File: config.mk
export PLATFORM = asap7
export DESIGN_NAME = adc_line_packer_flat
export DESIGN_NICKNAME = d
export VERILOG_FILES = /design/src/rtl/adc_line_packer_if.sv /design/src/rtl/adc_line_packer.sv /design/src/flat_wrapper.sv
export SDC_FILE = /design/constraint.sdc
export NUM_CORES = 2
export LEC_CHECK = 0
export ABC_AREA = 1
export BUFFER_PORTS_ARGS = -buffer_cell BUFx4_ASAP7_75t_R
export CAP_MARGIN = 5
export CORE_MARGIN = 0.75
export CORE_UTILIZATION = 37
export CORNER = BC
export DETAILED_ROUTE_END_ITERATION = 10
export SLEW_MARGIN = 20
export SYNTH_ARGS = -nofsm -noshare
export SYNTH_HDL_FRONTEND = slang
export SYNTH_SLANG_ARGS = --single-unit
File: constraint.sdc
# times in ps, capacitances in fF
create_clock -name clk -period 270 [get_ports clk]
set_clock_uncertainty 5 [all_clocks]
set_input_delay 13.5 -clock clk [delete_from_list [all_inputs] [get_ports clk]]
set_output_delay 13.5 -clock clk [all_outputs]
set_load 5 [all_outputs]
File: src/rtl/adc_line_packer_if.sv
// rtl/adc_line_packer_if.sv - sample input and packed-line output bundle for adc_line_packer
interface adc_line_packer_if #(
    parameter int PORTS      = 32,
    parameter int DATA_WIDTH = 16
);
    logic [DATA_WIDTH-1:0]              S_DATA;
    logic                               S_VALID;
    logic                               S_SOL;
    logic [PORTS-1:0][DATA_WIDTH+4:0]   ODATA;
    logic                               ODAV;
    logic                               LINE_ERR;
    logic [15:0]                        LINE_CNT;

    modport master (
        output S_DATA, S_VALID, S_SOL,
        input  ODATA, ODAV, LINE_ERR, LINE_CNT
    );

    modport slave (
        input  S_DATA, S_VALID, S_SOL,
        output ODATA, ODAV, LINE_ERR, LINE_CNT
    );
endinterface

File: src/rtl/adc_line_packer.sv
// rtl/adc_line_packer.sv - packs one line of tagged ADC samples into a double-buffered wide word
module adc_line_packer #(
    parameter int PORTS      = 32,
    parameter int DATA_WIDTH = 16,
    parameter int TIMEOUT    = 255
) (
    input  logic               clk,
    input  logic               rst,
    adc_line_packer_if.slave   bus
);
    localparam int SW = DATA_WIDTH + 5;

    typedef enum logic {IDLE, FILL} state_t;

    state_t                   state_q, state_d;
    logic [5:0]               cnt_q, cnt_d;
    logic [7:0]               timer_q, timer_d;
    logic [PORTS-1:0][SW-1:0] fill_q, fill_d;
    logic [PORTS-1:0][SW-1:0] odata_q, odata_d;
    logic                     odav_q, odav_d;
    logic                     err_q, err_d;
    logic [15:0]              line_cnt_q, line_cnt_d;

    always_comb begin
        state_d    = state_q;
        cnt_d      = cnt_q;
        timer_d    = timer_q;
        fill_d     = fill_q;
        odata_d    = odata_q;
        odav_d     = 1'b0;
        err_d      = 1'b0;
        line_cnt_d = line_cnt_q;
        case (state_q)
            IDLE: begin
                if (bus.S_VALID && bus.S_SOL) begin
                    fill_d[0] = {5'd0, bus.S_DATA};
                    cnt_d     = 6'd1;
                    timer_d   = 8'd0;
                    state_d   = FILL;
                end
            end
            FILL: begin
                if (bus.S_VALID) begin
                    timer_d = 8'd0;
                    if (bus.S_SOL) begin
                        // Short line: drop what we have and restart on this sample
                        err_d     = 1'b1;
                        fill_d[0] = {5'd0, bus.S_DATA};
                        cnt_d     = 6'd1;
                    end else begin
                        fill_d[cnt_q[4:0]] = {cnt_q[4:0], bus.S_DATA};
                        if (cnt_q == 6'(PORTS - 1)) begin
                            // Publish including the sample written this cycle
                            odata_d    = fill_d;
                            odav_d     = 1'b1;
                            line_cnt_d = line_cnt_q + 16'd1;
                            cnt_d      = 6'd0;
                            state_d    = IDLE;
                        end else begin
                            cnt_d = cnt_q + 6'd1;
                        end
                    end
                end else if (timer_q == 8'(TIMEOUT - 1)) begin
                    err_d   = 1'b1;
                    cnt_d   = 6'd0;
                    timer_d = 8'd0;
                    state_d = IDLE;
                end else begin
                    timer_d = timer_q + 8'd1;
                end
            end
            default: begin
                state_d = IDLE;
                cnt_d   = 6'd0;
                timer_d = 8'd0;
            end
        endcase
    end

    always_ff @(posedge clk) begin
        if (rst) begin
            state_q    <= IDLE;
            cnt_q      <= 6'd0;
            timer_q    <= 8'd0;
            odata_q    <= '0;
            odav_q     <= 1'b0;
            err_q      <= 1'b0;
            line_cnt_q <= 16'd0;
        end else begin
            state_q    <= state_d;
            cnt_q      <= cnt_d;
            timer_q    <= timer_d;
            odata_q    <= odata_d;
            odav_q     <= odav_d;
            err_q      <= err_d;
            line_cnt_q <= line_cnt_d;
        end
    end

    // Stale slots never escape: every slot is rewritten in order before a publish
    always_ff @(posedge clk) begin
        fill_q <= fill_d;
    end

    assign bus.ODATA    = odata_q;
    assign bus.ODAV     = odav_q;
    assign bus.LINE_ERR = err_q;
    assign bus.LINE_CNT = line_cnt_q;
endmodule

File: src/flat_wrapper.sv
// flat-port wrapper written by rule: the top's interface ports become plain ports
module adc_line_packer_flat 
#(
    parameter int PORTS      = 32,
    parameter int DATA_WIDTH = 16,
    parameter int TIMEOUT    = 255
)
  (clk, rst, bus_S_DATA, bus_S_VALID, bus_S_SOL, bus_ODATA, bus_ODAV, bus_LINE_ERR, bus_LINE_CNT);
  adc_line_packer_if #(.PORTS(PORTS), .DATA_WIDTH(DATA_WIDTH)) bus_i ();
  input  logic clk;
  input  logic rst;
  input wire logic [$bits(bus_i.S_DATA)-1:0] bus_S_DATA;
  input wire logic [$bits(bus_i.S_VALID)-1:0] bus_S_VALID;
  input wire logic [$bits(bus_i.S_SOL)-1:0] bus_S_SOL;
  output wire logic [$bits(bus_i.ODATA)-1:0] bus_ODATA;
  output wire logic [$bits(bus_i.ODAV)-1:0] bus_ODAV;
  output wire logic [$bits(bus_i.LINE_ERR)-1:0] bus_LINE_ERR;
  output wire logic [$bits(bus_i.LINE_CNT)-1:0] bus_LINE_CNT;
  assign bus_i.S_DATA = bus_S_DATA;
  assign bus_i.S_VALID = bus_S_VALID;
  assign bus_i.S_SOL = bus_S_SOL;
  assign bus_ODATA = bus_i.ODATA;
  assign bus_ODAV = bus_i.ODAV;
  assign bus_LINE_ERR = bus_i.LINE_ERR;
  assign bus_LINE_CNT = bus_i.LINE_CNT;
  adc_line_packer #(.PORTS(PORTS), .DATA_WIDTH(DATA_WIDTH), .TIMEOUT(TIMEOUT)) u_core (.clk(clk), .rst(rst), .bus(bus_i));
endmodule
; ---- Word level (Yosys, flattened, before mapping)
; Index checks and enable logic that the tools add are counted.
[totals]
regBits = 1377
in_bits = 20
output_inout_bits = 690
word_cells = 118
[classes]
add_sub_neg = 3
order_cmp = 2
eq_ne = 5
mux = 27
bitwise_logic = 3
reduce_logical = 8
[ops]
columns = op, count
row1 = bitwise mux 672 bit, 1
row2 = demux 21 bit (select 5 bit), 1
row3 = 2-to-1 mux 21 bit, 4
row4 = case mux 21 bit (2 select lines), 1
row5 = 2-to-1 mux 6 bit, 5
row6 = 2-to-1 mux 8 bit, 3
row7 = "adder 16 x 1 -> 16 bit, second input constant", 1
row8 = case mux 8 bit (2 select lines), 1
row9 = case mux 6 bit (2 select lines), 1
row10 = 2-to-1 mux 1 bit, 9
row11 = "adder 8 x 1 -> 8 bit, second input constant", 1
row12 = "== test 8 bit, second input constant", 1
row13 = "adder 6 x 1 -> 6 bit, second input constant", 1
row14 = "== test 6 x 5 -> 1 bit, second input constant", 1
row15 = "less-than comparator 5 x 6 -> 1 bit, second input constant", 1
row16 = ">= comparator 5 x 1 -> 1 bit, second input constant", 1
row17 = AND reduction 2 bit, 2
row18 = AND reduction 4 bit, 1
row19 = OR reduction 4 bit, 1
row20 = "inequality test 3 bit, second input constant", 1
row21 = NOT 1 bit, 3
row22 = AND reduction 3 bit, 1
row23 = logical AND 1 bit, 2
row24 = "inequality test 2 x 1 -> 1 bit, second input constant", 1
row25 = other kinds (3), 3

; ---- Longest topological paths before layout
[depth]
depth_word = 8
depth_mapped = 10

; ---- Worst setup path before layout
; Ideal clock, no wire load.
[synth_timing]
path_kind = reg2reg
from = reg u_core.state_q
to = reg u_core.fill_q[646] (netlist bit)
setup_ps = 15.1
arrival_ps = 213.0
required_ps = 249.9
path_slack_ps = 36.9
path_stages_with_launch = 8
period_less_slack_ps = 233.1
path_cell_list = DFFHQNx1 -> NOR2x2 -> NAND2x2 -> BUFx3 -> BUFx2 -> BUFx2 -> BUFx2 -> OA21x2
[synth_between]
elab_chain_len = 1
[synth_lines]
columns = element, line
row1 = start: declaration, adc_line_packer.sv:15  ; state_t state_q, state_d;
row2 = start signal: assignment, adc_line_packer.sv:90  ; state_q <= state_d;
row3 = AND reduction 3 bit (no line), n/a
row4 = end signal: assignment, adc_line_packer.sv:102  ; fill_q <= fill_d;
row5 = end: declaration, adc_line_packer.sv:18  ; logic [PORTS-1:0][SW-1:0] fill_q, fill_d;
; Every way passes these cells.
; A chain may end at the register's enable or synchronous reset.

; ---- Final worst setup path
[layout_timing]
from = reg u_core.state_q
to = reg u_core.fill_q[559] (netlist bit)
; The elaborated chain is that of the path after synthesis.

==> flow_metrics.py <==
metrics = {
    "floorplan": {
        "dieWidth_um": 48.89,
        "num_rows": 175,
        "initial_core_util_pct": 37.13,
        "die_area_mm2": 0.002390,
        "io_pins": 710,
        "core_area_mm2": 0.002238,
        "die_h_um": 48.89,
    },
    "synthesis": {
        "synth-compound-area-share_pct": 28.54,
        "synthSimpleGateAreaFrac_pct": 14.90,
        "seq_area_frac_synth_pct": 48.15,
        "synth_area_leaders": "DFFHQNx1 48%, OAI21x1 12%, NAND2x1 11%",
        "synthCells": 6038,
        "yosysTopAreaCellShare_pct": 48.15,
        "synth.avg_cell_area_um2": 0.1376,
        "yosys.area.top_type": "DFFHQNx1",
        "synth.net_count": 6058,
        "synthTopCellsByCount": "1,372 x DFFHQNx1, 1,070 x NAND2x1, 849 x OAI21x1",
        "ys.flop_type": "DFFHQNx1",
        "synth-xor-area-share_pct": 0.05791,
        "syn_area_um2": 830.9,
        "synth_most_common_cell": "DFFHQNx1",
        "synthAdderAreaFrac_pct": 0,
        "synth_seq_cells": 1372,
        "synth_comb_area_leader": "compound AO/OA/AOI/OAI gates",
        "yosys.cell_types.count": 35,
        "synthArstFlopShare_pct": 0,
        "yosys_warnings": 1,
    },
    "worst_setup_path": {
        "r2r-end": "u_core.fill_q[559]$_DFFE_PP_",
        "endpoint_kind": "register",
        "cp.arrival_ps": 338,
        "critical_path.top_delay_family": "buffers and inverters",
        "cp.depth": 6,
        "slowest_delay_ps": 46,
        "r2r_cells": 6,
        "ff2ff_setup_slack_ps": -13,
        "cp_max_fo": 99,
        "crit_type": "reg -> reg",
        "worstReg2RegStart": "u_core.state_q$_SDFF_PP0_",
        "slowest_stage": "DFFHQNx2",
        "required_ps": 325,
        "crit_chain": "NOR2x2 > NAND2x2 > BUFx3 > INVx4 > BUFx24 > OAI21x1",
        "path_buf_inv": 3,
        "cp-start-kind": "register",
    },
    "clock_tree": {
        "cts_sinks": 1372,
        "cts.path.max_buffers": 3,
        "clock-root-buffer": "BUFx16f",
        "clock_latency_ps": 84,
        "cts_tree": "built",
        "numCtsBuffers": 74,
        "htree_levels": 3,
        "path_clk_slew_ps": 15,
    },
    "sta": {
        "rsz0062_at_grt": "yes",
        "hold_viol": 0,
        "max_freq_mhz": 3534,
        "tightest_slew_ps": 242.5,
        "slew_viol_final": 0,
        "timing.slew.headroom_pct": 24.22,
        "period_share_pct": 104.8,
        "fin_crit_ps": 282.9,
        "setup_viol": 23,
        "layout_setup_ws_ps": -12.93,
    },
    "min_path": {
        "hold_class": "in -> reg",
        "worstHoldPathCells": 6,
        "hold_path_end": "u_core.fill_q[199]$_DFFE_PP_",
        "min_from": "bus_S_DATA[10]",
    },
    "finish": {
        "antenna_cells": 0,
        "finish.instance_area_um2": 963.9,
        "nNetsFinal": 6760,
        "drive_above_1_share_pct": 22.23,
        "layoutNonFillerInstCount": 7235,
        "syn2layout_area_growth_pct": 16.01,
    },
    "pwr": {
        "ir_drop_v": 0.009350,
        "powerDensity_mw_per_mm2": 19240,
        "p_leak_uw": 0.6321,
    },
    "placement": {
        "place_hpwl_mm": 15.73,
        "place_ws_ps": -3.412,
        "dpl.cell_count": 7001,
        "dpl_cell_area_um2": 912.6,
        "gp_congestion": 0.5599,
        "portBuffers": 709,
    },
    "global_route": {
        "grt_pass1_vias": 49020,
        "grt_max_degree": 100,
        "grtUsageTotal_pct": 10.99,
        "overflow": 0,
        "grt_pass1_wl_mm": 31.88,
    },
    "route": {
        "via_count": 56060,
        "first_pass_iters": 5,
        "drtIter0Drc": 887,
        "ant_nets": 0,
        "wl_per_cell_um": 3.126,
        "drcViolationCount": 0,
        "wirelength_mm": 22.62,
        "viasPerCell": 7.749,
    },
    "run_status": {
        "status": "finished, violations left",
        "violations": "negative setup slack",
    },
    "job": {
        "drv_cap": 0,
    },
}
[cell type report]
type | instances | area (µm²)
multi-input combinational | 3420 | 361.5
clock buffer | 109 | 36.89
fill | 10490 | 1274
clock inverter | 24 | 3.937
timing repair buffer | 1083 | 113.8
sequential | 1372 | 400.1
tap | 438 | 12.77
inverter | 789 | 34.93
[sequential cells by signal, summed over array words and instances (netlist names)]
| name | cells |
|---|---|
| u_core.bus.LINE_CNT | 16 |
| u_core.bus.LINE_ERR | 1 |
| u_core.bus.ODATA | 672 |
| u_core.bus.ODAV | 1 |
| u_core.cnt_q | 6 |
| u_core.fill_q | 667 |
| u_core.state_q | 1 |
| u_core.timer_q | 8 |
[per-layer routing]
layer  vias to the layer above  GRT usage [%]  wire length (µm)  share of wire (%)
M2                       31800          27.23              9393                 42
M6                           2              0                 0                  0
M3                        2863          21.60             10620                 47
M1                       20860              -                 -                  -
M5                           4          1.995               654                2.9
M4                         534          2.888              1945                8.6
M7                           -              0                 0                  0
[power by group]
part           internal (µW)  total, µW  switching [µW]
Sequential              9130       9910             787
Clock                   4100       6980            2880
Combinational            766       1640             877
[worst max-delay path by stage]
| stage | startpoint | endpoint | slack, ps |
|---|---|---|---|
| after CTS | u_core.cnt_q[2]$_SDFFE_PP0P_ | u_core.bus.ODATA[172]$_SDFFE_PP0P_ | 1 |
| after global placement | u_core.cnt_q[3]$_SDFFE_PP0P_ | u_core.bus.ODATA[50]$_SDFFE_PP0P_ | -8 |
| after global routing | u_core.state_q$_SDFF_PP0_ | u_core.fill_q[512]$_DFFE_PP_ | -1 |
| after floorplan | u_core.state_q$_SDFF_PP0_ | u_core.fill_q[646]$_DFFE_PP_ | 37 |
| final | u_core.state_q$_SDFF_PP0_ | u_core.fill_q[559]$_DFFE_PP_ | -13 |
| after detailed placement | u_core.cnt_q[3]$_SDFFE_PP0P_ | u_core.bus.ODATA[50]$_SDFFE_PP0P_ | -3 |
[metrics by stage]
step           hold WS [ps]  setup TNS (ps)  total power [µW]  utilization [%]
2_1_floorplan         22.60               0             11520                -
3_3_place_gp          29.60          -127.5             11730            40.79
3_5_place_dp          29.90          -36.57             11780            40.79
4_1_cts             0.01754               0             18620            42.98
5_1_grt               10.57          -3.670             18950            43.08
6_report              13.07          -234.8             18540            43.08
[cell families (layout without fill, tap and decap cells)]
kind of cell,Yosys count,in the layout
xor gates and xnor gates,3,3
buffers and inverters,1246,2005
DFF,1372,1372
and+or+nand+nor,1398,1398
AOI/OAI and AO/OA,2019,2019
[worst reg2reg max path: cells and delay by family (launching register included)]
kind | cells | stage delay, ps
AOI/OAI and AO/OA | 1 | 105
buffers and inverters | 3 | 82
DFF | 1 | 46
and+or+nand+nor | 2 | 28
[repair_timing]
action / 4_1_cts / 5_1_grt
resized for setup: 37 / 15
hold endpoints to repair: 499 / 0
pin swaps: 4 / 17
setup buffers: 8 / 12
hold buffers: 71 / 0
cloned: 8 / 1
endpoints found under the setup margin: 93 / 217
[cells in the final DEF, fill, tap and decap left out, drive strengths merged]
master,n
AOI21,260
OA22,2
OAI21,849
OR3,1
DFFHQN,1372
AND2,37
OA21,214
BUF,1192
INV,806
AO22,155
NOR3,3
OR2,1
AND4,1
AND3,30
AO21,227
NAND3,3
NAND2,1080
CKINVDC,7
OR4,2
OAI22,297
OA211,2
NOR2,240
AOI22,13
XOR2,3
No activity file was read; power rests on OpenSTA's default activity.
